File: src/rtl/cram_diag_seq_pkg.sv
// Shared EBOX definitions for the CRAM diagnostic write/read sequencer:
// CRAM address type, DIAG function codes and sequencer states.
package cram_diag_seq_pkg;

    typedef logic [10:0] tCRADR;
    typedef logic [1:0]  slice_idx_t;

    localparam logic [2:0] CDS_CLEAR    = 3'd0;
    localparam logic [2:0] CDS_ADR_LO   = 3'd1;
    localparam logic [2:0] CDS_ADR_HI   = 3'd2;
    localparam logic [2:0] CDS_COMMIT   = 3'd3;
    localparam logic [2:0] CDS_WR_60_79 = 3'd4;
    localparam logic [2:0] CDS_WR_40_59 = 3'd5;
    localparam logic [2:0] CDS_WR_20_39 = 3'd6;
    localparam logic [2:0] CDS_WR_00_19 = 3'd7;

    typedef enum logic [2:0] {
        ST_IDLE,
        ST_COLLECT,
        ST_WRITE,
        ST_READ,
        ST_RDATA
    } cds_state_t;

    // Slice index counts from the MSB end: 0 = bits 00_19, 3 = bits 60_79.
    function automatic slice_idx_t slice_of_code(input logic [2:0] code);
        return slice_idx_t'(3'd7 - code);
    endfunction

endpackage

File: src/rtl/cram_slice_asm.sv
// Microword slice assembly: four 20-bit slice registers with a load mask,
// plus the latched read-back slice select and mux.
module cram_slice_asm
    import cram_diag_seq_pkg::*;
(
    input  logic        clk,
    input  logic        RESET,
    input  logic        clr,
    input  logic        ld,
    input  slice_idx_t  ld_idx,
    input  logic [19:0] ld_data,
    input  logic        mask_clr,
    input  logic        rd_sel_ld,
    input  slice_idx_t  rd_sel,
    input  logic [79:0] rdata,
    output logic [3:0]  mask,
    output logic [79:0] wdata,
    output logic [19:0] rd_slice_data
);

    logic [19:0] rd_slices [4];
    slice_idx_t  rd_sel_reg;

    genvar gi;
    generate
        for (gi = 0; gi < 4; gi++) begin : g_slice
            logic [19:0] data_reg;
            logic        valid_reg;

            // Reloading a slice overwrites data; the mask bit simply stays set.
            always_ff @(posedge clk) begin
                if (RESET || clr) begin
                    data_reg  <= '0;
                    valid_reg <= 1'b0;
                end else if (ld && (ld_idx == slice_idx_t'(gi))) begin
                    data_reg  <= ld_data;
                    valid_reg <= 1'b1;
                end else if (mask_clr) begin
                    valid_reg <= 1'b0;
                end
            end

            assign mask[gi]               = valid_reg;
            assign wdata[79-20*gi -: 20]  = data_reg;
            assign rd_slices[gi]          = rdata[79-20*gi -: 20];
        end
    endgenerate

    always_ff @(posedge clk) begin
        if (RESET) begin
            rd_sel_reg <= '0;
        end else if (rd_sel_ld) begin
            rd_sel_reg <= rd_sel;
        end
    end

    assign rd_slice_data = rd_slices[rd_sel_reg];

endmodule

File: src/rtl/cram_diag_seq.sv
// CRAM diagnostic sequencer: collects address/slices from DIAG functions,
// commits one-cycle CRAM writes and performs slice read-back.
// Optional odd parity on bit 79 and read check: define CRAM_DIAG_PARITY_EN.
module cram_diag_seq
    import cram_diag_seq_pkg::*;
(
    input  logic        clk,
    input  logic        RESET,
    input  logic        func_valid,
    input  logic [2:0]  func_code,
    input  logic [35:0] ebus_data,
    input  logic        rd_req,
    input  logic [1:0]  rd_slice,
    output logic        ready,
    output tCRADR       cram_adr,
    output logic [79:0] cram_wdata,
    output logic        cram_we,
    output logic        cram_re,
    input  logic [79:0] cram_rdata,
    output logic        rd_valid,
    output logic [19:0] rd_data,
    output logic        err,
    output logic        busy
);

    cds_state_t  state_reg, state_next;
    tCRADR       adr_reg;
    logic        err_reg;

    logic        idle_like;
    logic        func_acc;
    logic        rd_acc;
    logic        do_clear;
    logic        slice_ld;
    logic        adr_ld;
    logic        commit_ok;
    logic        commit_bad;
    logic [3:0]  mask;
    logic [79:0] slice_wdata;
    logic [19:0] rd_slice_data;
    logic        wr_par;
    logic        rd_par_bad;
    logic        unused_ebus;

    assign idle_like  = (state_reg == ST_IDLE) || (state_reg == ST_COLLECT);
    assign func_acc   = func_valid && idle_like;
    // A function strobe always wins over a simultaneous read request.
    assign rd_acc     = rd_req && idle_like && !func_valid;
    assign do_clear   = func_acc && (func_code == CDS_CLEAR);
    assign slice_ld   = func_acc && func_code[2];
    assign adr_ld     = func_acc && ((func_code == CDS_ADR_LO) || (func_code == CDS_ADR_HI));
    assign commit_ok  = func_acc && (func_code == CDS_COMMIT) && (mask == 4'b1111);
    assign commit_bad = func_acc && (func_code == CDS_COMMIT) && (mask != 4'b1111);
    assign unused_ebus = ^ebus_data[15:0];

`ifdef CRAM_DIAG_PARITY_EN
    assign wr_par     = ~^slice_wdata[79:1];
    assign rd_par_bad = (state_reg == ST_RDATA) && !(^cram_rdata);
`else
    assign wr_par     = slice_wdata[0];
    assign rd_par_bad = 1'b0;
`endif

    cram_slice_asm u_slice_asm (
        .clk           (clk),
        .RESET         (RESET),
        .clr           (do_clear),
        .ld            (slice_ld),
        .ld_idx        (slice_of_code(func_code)),
        .ld_data       (ebus_data[35:16]),
        .mask_clr      (commit_ok),
        .rd_sel_ld     (rd_acc),
        .rd_sel        (rd_slice),
        .rdata         (cram_rdata),
        .mask          (mask),
        .wdata         (slice_wdata),
        .rd_slice_data (rd_slice_data)
    );

    always_ff @(posedge clk) begin
        if (RESET) begin
            state_reg <= ST_IDLE;
        end else begin
            state_reg <= state_next;
        end
    end

    always_comb begin
        state_next = state_reg;
        case (state_reg)
            ST_IDLE, ST_COLLECT: begin
                if (slice_ld || adr_ld) begin
                    state_next = ST_COLLECT;
                end else if (commit_ok) begin
                    state_next = ST_WRITE;
                end else if (rd_acc) begin
                    state_next = ST_READ;
                end
            end
            ST_WRITE: state_next = ST_IDLE;
            ST_READ:  state_next = ST_RDATA;
            ST_RDATA: state_next = ST_IDLE;
            default:  state_next = ST_IDLE;
        endcase
    end

    // Strobes are gated by RESET so an aborted cycle never reaches the CRAM.
    always_comb begin
        ready      = idle_like;
        busy       = !idle_like;
        cram_we    = (state_reg == ST_WRITE) && !RESET;
        cram_re    = (state_reg == ST_READ) && !RESET;
        rd_valid   = (state_reg == ST_RDATA) && !RESET;
        rd_data    = '0;
        if (rd_valid) begin
            rd_data = rd_slice_data;
        end
        cram_wdata = {slice_wdata[79:1], (state_reg == ST_WRITE) ? wr_par : slice_wdata[0]};
    end

    // ebus bit 0 is the MSB, so ebus[0:5] is ebus_data[35:30].
    always_ff @(posedge clk) begin
        if (RESET) begin
            adr_reg <= '0;
            err_reg <= 1'b0;
        end else begin
            if (do_clear) begin
                err_reg <= 1'b0;
            end else if (commit_bad || rd_par_bad) begin
                err_reg <= 1'b1;
            end
            if (func_acc && (func_code == CDS_ADR_LO)) begin
                adr_reg[5:0] <= ebus_data[35:30];
            end
            if (func_acc && (func_code == CDS_ADR_HI)) begin
                adr_reg[10:6] <= ebus_data[34:30];
            end
        end
    end

    assign cram_adr = adr_reg;
    assign err      = err_reg;

endmodule

File: config.mk
export PLATFORM = asap7
export DESIGN_NAME = cram_diag_seq
export DESIGN_NICKNAME = d
export VERILOG_FILES = /design/src/rtl/cram_diag_seq_pkg.sv /design/src/rtl/cram_slice_asm.sv /design/src/rtl/cram_diag_seq.sv
export SDC_FILE = /design/constraint.sdc
export NUM_CORES = 1
export LEC_CHECK = 0
export ABC_CLOCK_PERIOD_IN_PS = 724
export BUFFER_PORTS_ARGS = -buffer_cell BUFx2_ASAP7_75t_R
export CAP_MARGIN = 20
export CORE_AREA = 1 1 16 11.8
export CORNER = WC
export CTS_BUF_LIST = BUFx4_ASAP7_75t_R BUFx8_ASAP7_75t_R
export DETAILED_ROUTE_END_ITERATION = 7
export DIE_AREA = 0 0 17 12.8
export PLACE_DENSITY = 0.86
export SYNTH_ARGS = -nofsm -noshare
export SYNTH_HDL_FRONTEND = slang
export SYNTH_SLANG_ARGS = --single-unit
File: constraint.sdc
# times in ps, capacitances in fF
create_clock -name clk -period 724 [get_ports clk]
set_input_delay 72.4 -clock clk [delete_from_list [all_inputs] [get_ports clk]]
set_output_delay 72.4 -clock clk [all_outputs]
set_load 2 [all_outputs]
File: asap7_excerpts/config.mk
# From asap7/config.mk (excerpt)
# A value set with ?= is a default, which the design's own settings replace.
export DONT_USE_CELLS          = *x1p*_ASAP7* *xp*_ASAP7*
export DONT_USE_CELLS          += SDF* ICG*
export MIN_ROUTING_LAYER       ?= M2
export MIN_CLK_ROUTING_LAYER   ?= M4
export MAX_ROUTING_LAYER       ?= M7
File: asap7_excerpts/tech.lef
# From asap7/lef/asap7_tech_1x_201209.lef (excerpt)
LAYER M1
  TYPE ROUTING ;
  DIRECTION VERTICAL ;
  PITCH 0.036 ;
  WIDTH 0.018 ;
END M1
LAYER M2
  TYPE ROUTING ;
  DIRECTION HORIZONTAL ;
  WIDTH 0.018 ;
  PITCH 0.045 0.036 ;
END M2
LAYER M3
  TYPE ROUTING ;
  DIRECTION VERTICAL ;
  PITCH 0.036 ;
  WIDTH 0.018 ;
END M3
LAYER M4
  TYPE ROUTING ;
  DIRECTION HORIZONTAL ;
  PITCH 0.048 ;
  WIDTH 0.024 ;
END M4
LAYER M5
  TYPE ROUTING ;
  DIRECTION VERTICAL ;
  PITCH 0.048 ;
  WIDTH 0.024 ;
END M5
LAYER M6
  TYPE ROUTING ;
  DIRECTION HORIZONTAL ;
  PITCH 0.064 ;
  WIDTH 0.032 ;
END M6
LAYER M7
  TYPE ROUTING ;
  DIRECTION VERTICAL ;
  PITCH 0.064 ;
  WIDTH 0.032 ;
  TYPE ROUTING ;
  DIRECTION VERTICAL ;
END M7
# From asap7/lef/asap7sc7p5t_28_R_1x_220121a.lef (excerpt)
SITE asap7sc7p5t
  CLASS CORE ;
  SIZE 0.054 BY 0.270 ;
END asap7sc7p5t
File: asap7_excerpts/setRC.tcl
# From asap7/setRC.tcl (excerpt)
# Resistance in kohm and capacitance in fF, per um of wire. Final timing uses extracted values instead.
set_layer_rc -layer M2 -resistance 4.62311E-02 -capacitance 1.84542E-01
set_layer_rc -layer M3 -resistance 3.63251E-02 -capacitance 1.53955E-01
set_layer_rc -layer M4 -resistance 2.03083E-02 -capacitance 1.89434E-01
set_layer_rc -layer M5 -resistance 1.93005E-02 -capacitance 1.71593E-01
set_layer_rc -layer M6 -resistance 1.18619E-02 -capacitance 1.76146E-01
set_layer_rc -layer M7 -resistance 1.25311E-02 -capacitance 1.47030E-01
set_wire_rc -signal -resistance 3.23151E-02 -capacitance 1.73323E-01
set_wire_rc -clock -resistance 5.13971E-02 -capacitance 1.44549E-01
File: asap7_excerpts/cells.lib
/* Excerpt of the cell library that the flow read, with its values unchanged. It holds, for a
   selection of cell families, the type with the most total area after synthesis of run 1. It also
   covers part of the worst setup path after synthesis of run 1. Some of that path's arcs have their
   delay table, with only the index points near the path's slews and loads. Of an arc's conditions,
   only those that set its delay on the path are kept. The other tables are samples, cut to their
   first index points. All files have the units and conditions of the first. Other cells, attributes
   and tables are omitted. */
/* asap7/lib/NLDM/asap7sc7p5t_INVBUF_RVT_SS_nldm_220122.lib.gz */
library (asap7sc7p5t_INVBUF_RVT_SS_nldm_211120) {
  delay_model : table_lookup;
  capacitive_load_unit (1,ff);
  leakage_power_unit : "1pW";
  time_unit : "1ps";
  voltage_unit : "1V";
  nom_temperature : 100;
  nom_voltage : 0.63;
  operating_conditions (PVT_0P63V_100C) {
    process : 1;
    temperature : 100;
    voltage : 0.63;
  }
  lu_table_template (delay_template_7x7_x1) {
    variable_1 : input_net_transition;
    variable_2 : total_output_net_capacitance;
  }
  cell (BUFx12f_ASAP7_75t_R) {
    area : 0.26244;
    pin (Y) {
      direction : output;
      function : "A";
      timing () {
        related_pin : "A";
        timing_sense : positive_unate;
        timing_type : combinational;
        cell_fall (delay_template_7x7_x1) {
          index_1 ("10, 20");
          index_2 ("5.76, 11.52, 23.04");
          values ( \
            "25.4986, 28.969, 34.8363", \
            "29.0593, 32.5401, 38.3437" \
          );
        }
      }
    }
    pin (A) {
      direction : input;
      capacitance : 2.17579;
      rise_capacitance : 2.17579;
      fall_capacitance : 2.17482;
    }
  }
  cell (BUFx2_ASAP7_75t_R) {
    area : 0.0729;
    leakage_power () {
      value : 1885.9;
    }
    pin (Y) {
      direction : output;
      function : "A";
    }
    pin (A) {
      direction : input;
      capacitance : 0.5065;
      rise_capacitance : 0.5065;
      fall_capacitance : 0.506375;
    }
  }
  cell (BUFx6f_ASAP7_75t_R) {
    area : 0.1458;
    pin (Y) {
      direction : output;
      function : "A";
      timing () {
        related_pin : "A";
        timing_sense : positive_unate;
        timing_type : combinational;
        cell_fall (delay_template_7x7_x1) {
          index_1 ("10, 20, 40, 80");
          index_2 ("2.88, 5.76");
          values ( \
            "25.3251, 28.6431", \
            "28.8082, 32.1925", \
            "35.6888, 39.0962", \
            "45.8207, 49.4843" \
          );
        }
      }
    }
    pin (A) {
      direction : input;
      capacitance : 1.11924;
      rise_capacitance : 1.11924;
      fall_capacitance : 1.11802;
    }
  }
}
/* asap7/lib/NLDM/asap7sc7p5t_OA_RVT_SS_nldm_211120.lib.gz */
library (asap7sc7p5t_OA_RVT_SS_nldm_211120) {
  lu_table_template (delay_template_7x7_x1) {
    variable_1 : input_net_transition;
    variable_2 : total_output_net_capacitance;
  }
  cell (OA211x2_ASAP7_75t_R) {
    area : 0.11664;
    leakage_power () {
      value : 2244.72;
    }
    pin (Y) {
      direction : output;
      function : "(A1 * B * C) + (A2 * B * C)";
      timing () {
        related_pin : "C";
        timing_sense : positive_unate;
        timing_type : combinational;
        when : "(A1 * A2 * B)";
        cell_fall (delay_template_7x7_x1) {
          index_1 ("5, 10, 20");
          index_2 ("1.44, 2.88");
          values ( \
            "55.3076, 61.622", \
            "56.8892, 63.1709", \
            "60.2558, 66.5479" \
          );
        }
      }
    }
    pin (A1) {
      direction : input;
      capacitance : 0.452518;
      rise_capacitance : 0.450054;
      fall_capacitance : 0.452518;
    }
    pin (A2) {
      direction : input;
      capacitance : 0.481403;
      rise_capacitance : 0.481403;
      fall_capacitance : 0.480953;
    }
    pin (B) {
      direction : input;
      capacitance : 0.364942;
      rise_capacitance : 0.364942;
      fall_capacitance : 0.359935;
    }
    pin (C) {
      direction : input;
      capacitance : 0.375156;
      rise_capacitance : 0.375156;
      fall_capacitance : 0.368269;
    }
  }
}
/* asap7/lib/NLDM/asap7sc7p5t_SEQ_RVT_SS_nldm_220123.lib */
library (asap7sc7p5t_SEQ_RVT_SS_nldm_220123) {
  lu_table_template (delay_template_7x7) {
    variable_1 : input_net_transition;
    variable_2 : total_output_net_capacitance;
  }
  power_lut_template (passive_power_template_7x1) {
    variable_1 : input_transition_time;
  }
  cell (DFFHQNx1_ASAP7_75t_R) {
    area : 0.2916;
    leakage_power () {
      value : 3148.24;
    }
    pin (QN) {
      direction : output;
      function : "IQN";
      timing () {
        related_pin : "CLK";
        timing_sense : non_unate;
        timing_type : rising_edge;
        cell_rise (delay_template_7x7) {
          index_1 ("5, 10");
          index_2 ("2.88, 5.76, 11.52");
          values ( \
            "89.0468, 110.158, 148.157", \
            "90.8545, 111.962, 149.964" \
          );
        }
      }
    }
    pin (CLK) {
      direction : input;
      capacitance : 0.446638;
      rise_capacitance : 0.446567;
      fall_capacitance : 0.446638;
      internal_power () {
        when : "(!D * !QN)";
        fall_power (passive_power_template_7x1) {
          index_1 ("5, 10, 20");
          values ( \
            "0.451302, 0.449199, 0.445102" \
          );
        }
      }
    }
    pin (D) {
      direction : input;
      capacitance : 0.524726;
      rise_capacitance : 0.524726;
      fall_capacitance : 0.518657;
    }
    ff (IQN,IQNN) {
      clocked_on : "CLK";
      next_state : "!D";
    }
  }
}
/* asap7/lib/NLDM/asap7sc7p5t_SIMPLE_RVT_SS_nldm_211120.lib.gz */
library (asap7sc7p5t_SIMPLE_RVT_SS_nldm_211120) {
  lu_table_template (delay_template_7x7_x1) {
    variable_1 : input_net_transition;
    variable_2 : total_output_net_capacitance;
  }
  cell (AND2x4_ASAP7_75t_R) {
    area : 0.1458;
    pin (Y) {
      direction : output;
      function : "(A * B)";
      timing () {
        related_pin : "B";
        timing_sense : positive_unate;
        timing_type : combinational;
        cell_fall (delay_template_7x7_x1) {
          index_1 ("10, 20, 40, 80");
          index_2 ("2.88, 5.76");
          values ( \
            "28.8199, 33.4569", \
            "32.4194, 37.0414", \
            "39.4953, 43.9945", \
            "50.3322, 55.2363" \
          );
        }
      }
    }
    pin (A) {
      direction : input;
      capacitance : 0.952813;
      rise_capacitance : 0.952813;
      fall_capacitance : 0.933266;
    }
    pin (B) {
      direction : input;
      capacitance : 0.914873;
      rise_capacitance : 0.914334;
      fall_capacitance : 0.914873;
    }
  }
  cell (NAND2x2_ASAP7_75t_R) {
    area : 0.1458;
    pin (Y) {
      direction : output;
      function : "(!A) + (!B)";
      timing () {
        related_pin : "A";
        timing_sense : negative_unate;
        timing_type : combinational;
        cell_fall (delay_template_7x7_x1) {
          index_1 ("40, 80, 160, 320");
          index_2 ("2.88, 5.76, 11.52");
          values ( \
            "22.2711, 29.5477, 42.3954", \
            "28.4405, 37.457, 52.4143", \
            "36.2858, 48.2691, 67.5637", \
            "44.5056, 62.0532, 88.3491" \
          );
        }
      }
    }
    pin (A) {
      direction : input;
      capacitance : 1.79122;
      rise_capacitance : 1.79122;
      fall_capacitance : 1.73033;
    }
    pin (B) {
      direction : input;
      capacitance : 1.91095;
      rise_capacitance : 1.91095;
      fall_capacitance : 1.90864;
    }
  }
  cell (OR5x1_ASAP7_75t_R) {
    area : 0.11664;
    pin (Y) {
      direction : output;
      function : "(A) + (B) + (C) + (D) + (E)";
      timing () {
        related_pin : "E";
        timing_sense : positive_unate;
        timing_type : combinational;
        cell_fall (delay_template_7x7_x1) {
          index_1 ("10, 20, 40");
          index_2 ("0.72, 1.44");
          values ( \
            "71.802, 78.8959", \
            "73.7134, 80.7947", \
            "76.7967, 83.8743" \
          );
        }
      }
    }
    pin (A) {
      direction : input;
      capacitance : 0.483058;
      rise_capacitance : 0.483058;
      fall_capacitance : 0.480976;
    }
    pin (B) {
      direction : input;
      capacitance : 0.434739;
      rise_capacitance : 0.428503;
      fall_capacitance : 0.434739;
    }
    pin (C) {
      direction : input;
      capacitance : 0.433194;
      rise_capacitance : 0.425076;
      fall_capacitance : 0.433194;
    }
    pin (D) {
      direction : input;
      capacitance : 0.434474;
      rise_capacitance : 0.424912;
      fall_capacitance : 0.434474;
    }
    pin (E) {
      direction : input;
      capacitance : 0.47167;
      rise_capacitance : 0.461119;
      fall_capacitance : 0.47167;
    }
  }
}
Use of the excerpt's cells after synthesis of run 1
cells by type
  cell type         count  total area (µm²)
  DFFHQNx1          101    29.452
  OA211x2           133    15.513
  BUFx2             103    7.509
  BUFx6f            51     7.436
  BUFx12f           6      1.575
  OR5x1             3      0.350
  AND2x4            1      0.146
  NAND2x2           1      0.146
  other types (15)  331    23.109
  all cells         730    85.235

Cell delays on the worst setup path before layout of run 1
OpenSTA, ideal clock, no wires.

launch
  kind = register to register
  launch clock arrival = 0.0 ps

arcs
  cell type  timing arc  transitions  slew at the input (ps)  fanout  output load (fF)  arc delay (ps)  arrival at the output (ps)
  DFFHQNx1   CLK->QN     rise->rise   0.0                     6       5.18              104.1           104.1
  NAND2x2    A->Y        rise->fall   89.4                    7       5.04              36.4            140.5
  OR5x1      E->Y        fall->fall   39.4                    1       0.91              78.6            219.1
  AND2x4     B->Y        fall->fall   28.3                    4       3.69              36.6            255.8
  BUFx12f    A->Y        fall->fall   17.7                    10      12.72             32.3            288.1
  BUFx12f    A->Y        fall->fall   19.0                    10      3.68              27.4            315.5
  OA211x2    C->Y        fall->fall   10.9                    1       1.12              55.8            371.3
  BUFx6f     A->Y        fall->fall   22.9                    1       0.52              27.0            398.4

end of the path
  arrival = 398.4 ps
  required time = 716.1 ps
  path slack = 317.7 ps

==> results of run 1 <==
==> placed cells by master (no fill, tap or decap), types with 3 or more instances in the layout <==
| cell | netlist | routed |
|---|---|---|
| OR5x1 | 3 | 3 |
| OR4x1 | 4 | 4 |
| AND4x1 | 5 | 5 |
| OA211x2 | 133 | 133 |
| BUFx4 | 0 | 10 |
| AND2x2 | 22 | 22 |
| BUFx2 | 103 | 229 |
| BUFx3 | 0 | 3 |
| AO21x1 | 42 | 42 |
| NAND2x1 | 79 | 79 |
| AND3x1 | 6 | 6 |
| OR2x2 | 20 | 20 |
| INVx1 | 144 | 144 |
| DFFHQNx1 | 101 | 100 |
==> power groups by stage <==
| stage | clock, uW | combinational [uW] | sequential [uW] |
|---|---|---|---|
| after floorplan | 0 | 45.9 | 144 |
| after global placement | 0 | 51.8 | 144 |
| after detailed placement | 0 | 52.4 | 144 |
| after CTS | 72.1 | 52.6 | 139 |
| after global routing | 76.4 | 55.4 | 139 |
| final | 71.4 | 52.4 | 139 |
==> worst max-delay path: cells and delay by family (launching register included) <==
family	cells	cell delay (ps)
AOI/OAI and AO/OA	2	98
buffers and inverters	3	149
DFF	1	100
and+or+nand+nor	1	48
==> through the flow <==
step	setup WS, ps	total power (uW)	hold WS, ps
after global routing	124	271	5.20
after CTS	150	263	9.18
final	149	263	10.2
after floorplan	318	190	67.2
after global placement	231	196	95.2
after detailed placement	232	197	95.7
==> worst paths after layout <==
| path | depth (start not counted) | start | slack (ps) | endpoint |
|---|---|---|---|---|
| worst max-delay path | 6 | u_slice_asm.rd_sel_reg[0] | 149 | rd_data[4] |
| worst min-delay path | 3 | RESET | 10 | state_reg[1] |
| worst max register to register | 4 | state_reg[2] | 239 | u_slice_asm.g_slice[0].data_reg[12] |
| worst min register to register | 2 | u_slice_asm.g_slice[3].valid_reg | 98 | u_slice_asm.g_slice[3].valid_reg |
==> layer usage <==
| metal | part of all wire | track usage |
|---|---|---|
| M7 | 0 | 0 |
| M6 | 0 | 0 |
| M5 | 0.061 | 0.0351 |
| M4 | 0.14 | 0.0521 |
| M3 | 0.43 | 0.173 |
| M2 | 0.37 | 0.221 |
==> kinds of logic (layout without fill, tap and decap cells) <==
kind of cell / Yosys count / after routing / synth area share
AND/OR/NAND/NOR: 146 / 146 / 0.156
buffers and inverters: 304 / 392 / 0.268
AO/OA/AOI/OAI: 178 / 178 / 0.229
flip-flops: 101 / 101 / 0.346
XOR/XNOR: 1 / 1 / 0.00188
==> what timing repair did <==
item	in CTS	in global routing
setup buffers	0	0
endpoints found under the hold margin	1	0
hold buffers	1	0
==> area by class of cell <==
cell class / count / share of cell area
Sequential cell: 101 / 0.327
Tap cell: 78 / 0.0253
Timing Repair Buffer: 232 / 0.188
Clock buffer: 10 / 0.0113
Multi-Input combinational cell: 325 / 0.366
Inverter: 144 / 0.0700
Clock inverter: 6 / 0.0113
==> key figures, run 1 <==
Floorplan
  • # IOs: roughly 240
  • Die Height: around 13 um
  • Core area: between 150 and 200 um2
  • Die Area: roughly 220 um2
  • Initial Utilization: 0.541
  • # rows: 39
  • Die width: 17 um

Route
  • M3 wire length: 751 um
  • Wire length per cell: ~2.0 um
  • Pre-antenna DRT Iters: 4
  • Initial detailed-routing violation count: approximately 150
  • Detail Route Antenna Nets: 0
  • Drc violations: 0
  • Routed wl M4: approximately 250 um
  • Via density: roughly 6.8
  • Final wirelength: between 1500 and 2000 um
  • M2 WL: 659 um
  • Total number of vias: between 6k and 7k

Timing
  • Achievable Freq: ~1700 MHz
  • Setup Viol. Count Final: 0
  • Worst Tran Pin Value: 259 ps
  • Setup TNS: 0 ps
  • Max Slew Vio Count: 0
  • Final Hold Fails: 0
  • Clock skew: approximately 6.2 ps
  • Slew Limit Headroom: 0.190
  • Final period util: 0.794
  • Minimum clock period: between 500 and 600 ps
  • RSZ-0062 raised after global routing: no

Synthesis
  • Yosys warns: 1
  • Sequential share of the synthesized area: 0.346
  • Synth cell count leaders: INVx1, OA211x2, BUFx2
  • Count of cell types in the netlist: 23
  • Top post-synthesis cells by area: DFFHQNx1, OA211x2, BUFx2
  • Net count after synthesis: around 860
  • Post-Syn Instances: 730
  • Post-synthesis cell area: 85.2 um2
  • Yosys top cell area share: 0.346
  • Syn_area_per_cell: 0.117 um2
  • Yosys reg bits: between 100 and 150
  • Largest area contributor in the netlist: DFFHQNx1
  • Most frequent cell after synthesis: INVx1
  • FFs w/ async S/R, synth: 0
  • Most common flop cell mapped by yosys: DFFHQNx1

Clock tree
  • Deepest clock path buffer count: 2
  • # H-tree levels: 3
  • Clock-pin slew on the worst setup and hold paths: 44 ps
  • Post-CTS sizing: 0
  • Clock root cell: BUFx4
  • TritonCTS clock tree: built
  • TritonCTS buffer count: 9
  • Clk sink count: around 100
  • Clock Latency Late Sink: 97 ps

Critical path
  • Startpoint Class: flip-flop
  • Critical Path, Cell by Cell: BUFx3 -> NAND2x1 -> OA211x2 -> INVx1 -> OA211x2 -> BUFx2
  • Worst Setup End Kind: output pin
  • Crit path kind: flip-flop to output pin
  • CP peak stage delay: approximately 100 ps
  • Crit-path max FO: about 60
  • Critical-path top delay cell: DFFHQNx2
  • WP data required: between 600 and 700 ps
  • WP data arrival: about 500 ps
  • Most frequent CP cell: OA211x2

Pwr
  • Pwr dens: 2920 nW/um2
  • NetSw: 73.9 uW
  • Comb pwr share: 0.200
  • Clk network pwr share: 0.272
  • Internal power: roughly 190 uW
  • Worst VDD drop: between 1500 and 2000 uV
  • Pleak: between 1 and 1.5 uW
  • Sequential power share: 0.529
  • Switching part of the total: 0.281

Cells and area
  • Design area: approximately 90 um2
  • Max reg flops: 80
  • Share of layout cells above drive strength 1: 0.524
  • Nets: 938
  • Multi-input gate area: 33.0 um2
  • Storage cell area: 29.5 um2
  • Finished Layout Cells: about 900
  • Finished Core Util: 0.571
  • Ant diodes: 0
  • Area delta synth->final: 5.59%
  • Filler instances: between 800 and 900

Place
  • Cells after DPL: just under 900
  • Gpl congestion: slightly below 0.6
  • I/O Buffers: between 200 and 250
  • Dpl cell area: 87.9 um2
  • Hpwl dp: 1280 um

Global routing
  • Vias in the first global route: roughly 5.7k
  • Overflow after GRT: 0
  • Global Route Usage Sum: 0.0973
  • Largest net degree at the start of global routing: between 80 and 90
  • Global-route wire length before repair: roughly 2700 um

Min path
  • Hold Path Class: input port to flip-flop

Run
  • Max cap viols: 0

Run status
  • Run status: complete, no violations
No activity file was read; power rests on OpenSTA's default activity.
==> run 2, diff against run 1 <==
- ABC_AREA: not set -> 1
- ABC_CLOCK_PERIOD_IN_PS: 724 -> 570
- CORE_AREA: 1 1 16 11.8 -> 1 1 15.8 11.6
- DIE_AREA: 0 0 17 12.8 -> 0 0 16.8 12.6
- PLACE_DENSITY: 0.86 -> 0.83
- clock period: 724 -> 570 ps (I/O delays scaled with it)
==> run 2 against run 1 <==
Compared with the run above: via count grew 0.41%; worst setup slack lost 120 ps; final cell count is the same; non-clock buffer count grew 19; critical path depth shrank 1; synthesized cell count shrank 18%; combinational power grew 27%; routed wire length grew 1.9%; count of clock-buffer cells in the layout is the same; highest routed layer unchanged.
==> key figures, run 2 <==
Route
  • Detail Route Antenna Nets: 0
  • M2 WL: 618 um
  • Wire length per cell: ~2.0 um
  • Total number of vias: 6077
  • Pre-antenna DRT Iters: 3
  • Initial detailed-routing violation count: approximately 120
  • M3 wire length: 869 um
  • Drc violations: 0
  • Via density: 6.78
  • Routed wl M4: around 160 um
  • Final wirelength: around 1800 um

Critical path
  • CP Depth: 5
  • Critical-path top delay cell: BUFx2
  • Cells on worst reg2reg path: 6
  • Most frequent CP cell: OA21x2
  • Startpoint Class: flip-flop
  • Worst Setup End Kind: output pin
  • WP data required: just over 500 ps
  • Crit path max-delay family: buffers and inverters
  • Critical Path, Cell by Cell: BUFx2 -> OA21x2 -> OA21x2 -> OA21x2 -> BUFx2
  • CP peak stage delay: between 100 and 150 ps
  • Crit-path max FO: a little over 40
  • CP bufs+invs: 2
  • WP data arrival: approximately 480 ps
  • Crit path kind: flip-flop to output pin

Pwr
  • Pwr dens: about 3400 nW/um2
  • Switching part of the total: 0.286
  • NetSw: roughly 95 uW
  • Clk network pwr share: 0.269
  • Comb pwr share: 0.200
  • Sequential power share: 0.531
  • Worst VDD drop: between 2000 and 2500 uV
  • Pleak: 1.31 uW
  • Tot Pwr: approximately 330 uW
  • Internal power: 236 uW

Floorplan
  • Initial Utilization: 0.516
  • # rows: 38
  • Core area: ~150 um2
  • # IOs: 242
  • Die width: 16.8 um
  • Die Area: ~210 um2
  • Die Height: ~13 um

Clock tree
  • Clock-pin slew on the worst setup and hold paths: ~49 ps
  • Deepest clock path buffer count: 2
  • Clock root cell: BUFx4
  • TritonCTS clock tree: built
  • Clk sink count: 101
  • # H-tree levels: 3
  • Clock Latency Late Sink: between 90 and 100 ps
  • TritonCTS buffer count: 9
  • # Post-CTS Setup Buffers: 0

Place
  • Dpl ws: slightly above 90 ps
  • I/O Buffers: 225
  • Hpwl dp: about 1400 um
  • Cells after DPL: about 860
  • Gpl congestion: around 0.57

Timing
  • Clock skew: 6.18 ps
  • Final period util: 0.944
  • Final Hold Fails: 0
  • Slew Limit Headroom: 0.140
  • Worst hold slack: between 2 and 3 ps
  • RSZ-0062 raised after global routing: no
  • Worst setup margin: 32.0 ps
  • Setup TNS: 0 ps
  • Worst Tran Pin Value: between 200 and 300 ps
  • Max Slew Vio Count: 0
  • Setup Viol. Count Final: 0
  • Minimum clock period: 538 ps
  • Achievable Freq: roughly 1900 MHz

Run status
  • Run status: complete, no violations

Cells and area
  • Max reg flops: 80
  • Most frequent cells in the layout: BUFx2, INVx1, OA21x2, DFFHQNx1, NOR2x1
  • Ant diodes: 0
  • Area delta synth->final: 23.6%
  • Commonest non-fill, non-tap cell in the layout: BUFx2
  • Finished Layout Cells: roughly 900
  • Share of layout cells above drive strength 1: 0.465
  • Nets: 940

Synthesis
  • Yosys warns: 1
  • Largest area contributor in the netlist: DFFHQNx1
  • Most frequent cell after synthesis: INVx1
  • Syn_area_per_cell: roughly 0.13 um2
  • FFs w/ async S/R, synth: 0
  • Yosys top cell area share: 0.377
  • Post-Syn Instances: roughly 600
  • Post-synthesis cell area: approximately 80 um2
  • Top post-synthesis cells by area: DFFHQNx1, AOI211x1, OA21x2
  • Yosys reg bits: ~100
  • Synth cell count leaders: INVx1, DFFHQNx1, OA21x2
  • Net count after synthesis: between 700 and 800
  • Count of cell types in the netlist: 23
  • Sequential share of the synthesized area: 0.377
  • Most common flop cell mapped by yosys: DFFHQNx1

Run
  • Max cap viols: 0

Min path
  • Hold Path Class: input port to flip-flop
  • Hold Path Cell Cnt: 3

Global routing
  • Largest net degree at the start of global routing: between 80 and 90
  • Global Route Usage Sum: 0.103
  • Vias in the first global route: just over 6k
  • Global-route wire length before repair: 2910 um
  • Overflow after GRT: 0
-- run 2: changes by cell type in the layout (fill, tap and decap cells not counted), moves of 16 or more --
cell | before | now
OR2x2 | 20 | 0
BUFx2 | 229 | 245
NOR2x1 | 0 | 87
INVx1 | 144 | 112
AND2x2 | 22 | 3
AO21x1 | 42 | 15
AOI211x1 | 0 | 80
OA211x2 | 133 | 0
NAND2x1 | 79 | 5
OA21x2 | 2 | 100
-- run 2: final timing paths --
check / to / from / slack, ps
worst max-delay path: rd_data[1] / u_slice_asm.rd_sel_reg[0] / 32
worst min register to register: err / err / 80
worst min-delay path: cram_adr[10] / ebus_data[34] / 3
worst max register to register: u_slice_asm.g_slice[1].data_reg[7] / state_reg[2] / 90
-- run 2: layout make-up --
type,instances,area (um2)
Clock buffer,10,1.09
Inverter,114,5.02
Multi-Input combinational cell,338,39.4
Fill cell,798,54.7
Clock inverter,6,0.773
Timing Repair Buffer,251,18.6
Sequential cell,101,29.5
Tap cell,76,2.22
-- run 2: worst min-delay path, cell delays in order --
cell	delay [ps]
BUFx2	37
INVx1	20
AOI21x1	15
-- run 2: cells by family after synthesis --
| group | Yosys count | share of synthesized area |
|---|---|---|
| AOI/OAI and AO/OA | 215 | 0.356 |
| DFF | 101 | 0.377 |
| buffers and inverters | 160 | 0.119 |
| and+or+nand+nor | 123 | 0.147 |
-- run 2: routing by layer --
metal / share of wire / vias up / GRT usage
M7: 0 / - / 0
M6: 0 / 0 / 0
M5: 0.085 / 0 / 0.0486
M4: 0.087 / 188 / 0.0392
M3: 0.48 / 389 / 0.208
M2: 0.34 / 3108 / 0.211
M1: - / 2392 / -
-- run 2: power groups by stage --
stage	Combinational [uW]	Sequential, uW	Clock, uW
finish	66.3	176	89.3
global route	69.7	177	94.9
CTS	66.3	176	90.8
global placement	63.5	183	0
floorplan	44.8	183	0
detailed placement	64.5	184	0
-- run 2: what timing repair did --
| item | in CTS | in global routing |
|---|---|---|
| hold endpoints to repair | 56 | 1 |
| gates resized for setup | 1 | 0 |
| hold buffers | 17 | 1 |
| endpoints found under the setup margin | 20 | 0 |
-- run 2: stage by stage --
stage,util,cell area [um2]
2_1_floorplan,-,78.1
3_3_place_gp,0.617,93.4
3_5_place_dp,0.617,93.4
4_1_cts,0.638,96.5
5_1_grt,0.638,96.6
6_report,0.638,96.6
==> run 3, diff against run 2 <==
- CORE_AREA: 1 1 15.8 11.6 -> 1 1 16.8 12.3
- DIE_AREA: 0 0 16.8 12.6 -> 0 0 17.8 13.3
- PLACE_DENSITY: 0.83 -> 0.84
- SYNTH_HIERARCHICAL: not set -> 1
- SYNTH_MINIMUM_KEEP_SIZE: not set -> 0
==> run 3 against run 2 <==
Compared with the run above: routed wire length grew 16%; via count grew 15%; synthesized cell count grew 23%; core utilization shrank 1.1 points; clock skew grew 1.9 ps.
==> key figures, run 3 <==
Synthesis
  • Sequential share of the synthesized area: 0.317
  • Most common flop cell mapped by yosys: DFFHQNx1
  • Most frequent cell after synthesis: INVx1
  • Top post-synthesis cells by area: DFFHQNx1, OAI21x1, NAND3x1
  • Post-synthesis cell area: around 93 um2
  • Synth cell count leaders: INVx1, OAI21x1, DFFHQNx1
  • Yosys warns: 33
  • FFs w/ async S/R, synth: 0
  • Largest area contributor in the netlist: DFFHQNx1
  • Syn_area_per_cell: 0.127 um2
  • Yosys top cell area share: 0.317
  • Net count after synthesis: 860
  • Count of cell types in the netlist: 29
  • Yosys reg bits: about 100
  • Post-Syn Instances: between 700 and 800

Floorplan
  • Core area: approximately 170 um2
  • # rows: 41
  • Die Area: 237 um2
  • Die width: ~18 um
  • # IOs: between 200 and 250
  • Initial Utilization: 0.533
  • Die Height: 13.3 um

Global routing
  • Global Route Usage Sum: 0.105
  • Largest net degree at the start of global routing: 43
  • Overflow after GRT: 0
  • Global-route wire length before repair: between 3000 and 4000 um
  • Vias in the first global route: 6447

Run status
  • Run status: complete, no violations

Clock tree
  • TritonCTS buffer count: 9
  • Clk sink count: ~100
  • # Post-CTS Setup Buffers: 0
  • TritonCTS clock tree: built
  • Clock-pin slew on the worst setup and hold paths: just over 50 ps
  • Clock Latency Late Sink: 99 ps
  • Clock root cell: BUFx4
  • # H-tree levels: 3
  • Deepest clock path buffer count: 2

Timing
  • Final period util: 0.936
  • Setup TNS: 0 ps
  • RSZ-0062 raised after global routing: no
  • Minimum clock period: approximately 530 ps
  • Final Hold Fails: 0
  • Worst Tran Pin Value: between 200 and 250 ps
  • Max Slew Vio Count: 0
  • Clock skew: slightly above 8 ps
  • Slew Limit Headroom: 0.274
  • Setup Viol. Count Final: 0
  • Achievable Freq: ~1900 MHz

Route
  • Wire length per cell: around 2.0 um
  • Final wirelength: 2090 um
  • Total number of vias: roughly 7k
  • Drc violations: 0
  • Pre-antenna DRT Iters: 3
  • Detail Route Antenna Nets: 0
  • Via density: 6.85
  • Initial detailed-routing violation count: 132

Cells and area
  • Filler instances: roughly 980
  • Ant diodes: 0
  • Share of layout cells above drive strength 1: 0.385
  • Max reg flops: 80
  • Most frequent cells in the layout: BUFx2, INVx1, OAI21x1
  • Nets: approximately 1.1k
  • Design area: 110 um2
  • Area delta synth->final: 17.7%
  • Commonest non-fill, non-tap cell in the layout: BUFx2
  • Finished Core Util: 0.627

Critical path
  • WP data required: around 510 ps
  • Worst Setup End Kind: output pin
  • WP data arrival: between 400 and 500 ps
  • Startpoint Class: flip-flop
  • Crit-path max FO: 40
  • RR Startpoint: state_reg[2]
  • Reg2reg setup slack: between 60 and 70 ps
  • Cells on worst reg2reg path: 6
  • Crit path kind: flip-flop to output pin
  • RR Endpoint: u_slice_asm/g_slice[0].data_reg[14]

Place
  • I/O Buffers: 225
  • Hpwl dp: 1600 um
  • Dpl cell area: around 110 um2
  • Gpl congestion: between 0.5 and 0.6

Min path
  • Hold Path Class: input port to flip-flop
  • Hold Path Cell Cnt: 3
  • Hold endpoint: u_slice_asm/g_slice[3].data_reg[5]
  • Worst Hold Launch: ebus_data[21]

Pwr
  • Pwr dens: between 3000 and 4000 nW/um2
  • Worst VDD drop: 1610 uV
  • Pleak: roughly 1.4 uW

Run
  • Max cap viols: 0
run 3: cell types whose count changed in the layout (fill, tap and decap cells not counted), sizes merged, moves of 2 or more:
cell / change
AND2: +43
AND3: -2
AO21: +6
AOI21: +63
AOI211: -79
BUF: -3
CKINVDC: +2
NAND2: +64
NAND3: +61
NOR2: -58
OA21: -71
OAI21: +102
OR3: -6
run 3: where the power goes:
group / internal, uW / switching [uW] / leakage [uW]
combinational: 31.4 / 48.0 / 1.08
clock: 28.7 / 60.6 / 0.0260
sequential: 170 / 3.22 / 0.260
run 3: area by class of cell:
| class | count | area, um2 | area share |
|---|---|---|---|
| multi-input cells | 460 | 51.5 | 0.470 |
| flip-flops and latches | 101 | 29.5 | 0.269 |
| repair buffers | 249 | 18.7 | 0.170 |
| inverters | 114 | 5.25 | 0.0479 |
| well taps | 82 | 2.39 | 0.0218 |
| clock inverters | 7 | 1.31 | 0.0120 |
| clock buffers | 9 | 0.919 | 0.00839 |
run 3: cells by family (layout without fill, tap and decap cells):
group,Yosys count,after routing,synth area share
AO/OA/AOI/OAI,236,236,0.285
buffers and inverters,174,379,0.130
flip-flops,101,101,0.317
AND/OR/NAND/NOR,224,224,0.268
run 3: repair_timing:
item | CTS | global route
endpoints found under the hold margin | 2 | 1
gates cloned | 0 | 0
resized for setup | 1 | 1
setup endpoints to repair | 20 | 20
hold buffers | 2 | 1
run 3: how the worst max path moves through the flow:
stage | from | endpoint | slack (ps) | cells after the start
floorplan | state_reg[2] | u_slice_asm/g_slice[0].data_reg[0] | 141 | 8
global placement | state_reg[2] | u_slice_asm/g_slice[0].data_reg[14] | 81 | 6
detailed placement | state_reg[2] | u_slice_asm/g_slice[0].data_reg[18] | 77 | 6
CTS | state_reg[2] | rd_data[5] | 13 | 4
global route | u_slice_asm/rd_sel_reg[0] | rd_data[16] | 19 | 6
finish | u_slice_asm/rd_sel_reg[0] | rd_data[0] | 36 | 6
run 3: per-layer routing:
| layer | part of all wire | vias to the layer above | global-route usage | wire length [um] |
|---|---|---|---|---|
| M7 | 0 | - | 0 | 0 |
| M6 | 0 | 0 | 0 | 0 |
| M5 | 0.067 | 0 | 0.0428 | 140 |
| M4 | 0.11 | 144 | 0.0377 | 224 |
| M3 | 0.41 | 471 | 0.177 | 861 |
| M2 | 0.41 | 3640 | 0.263 | 862 |
| M1 | - | 2747 | - | - |
run 3: worst max-delay path: stages (launching register included):
cell and delay [ps]:
DFFHQNx2 98, BUFx3 101, OA21x2 69, OAI21x1 19
NAND2x1 17, AND2x2 29, BUFx2 33
run 3: stage by stage:
step | setup slack (ps) | hold slack, ps | cells | power (uW)
after global routing | 19.2 | 0.664 | 1022 | 353
after CTS | 13.5 | 0.598 | 1021 | 344
after global placement | 81.4 | 78.3 | 1003 | 260
final | 36.5 | 3.14 | 1022 | 343
after floorplan | 141 | 66.2 | 735 | 240
after detailed placement | 77.4 | 78.8 | 1003 | 261
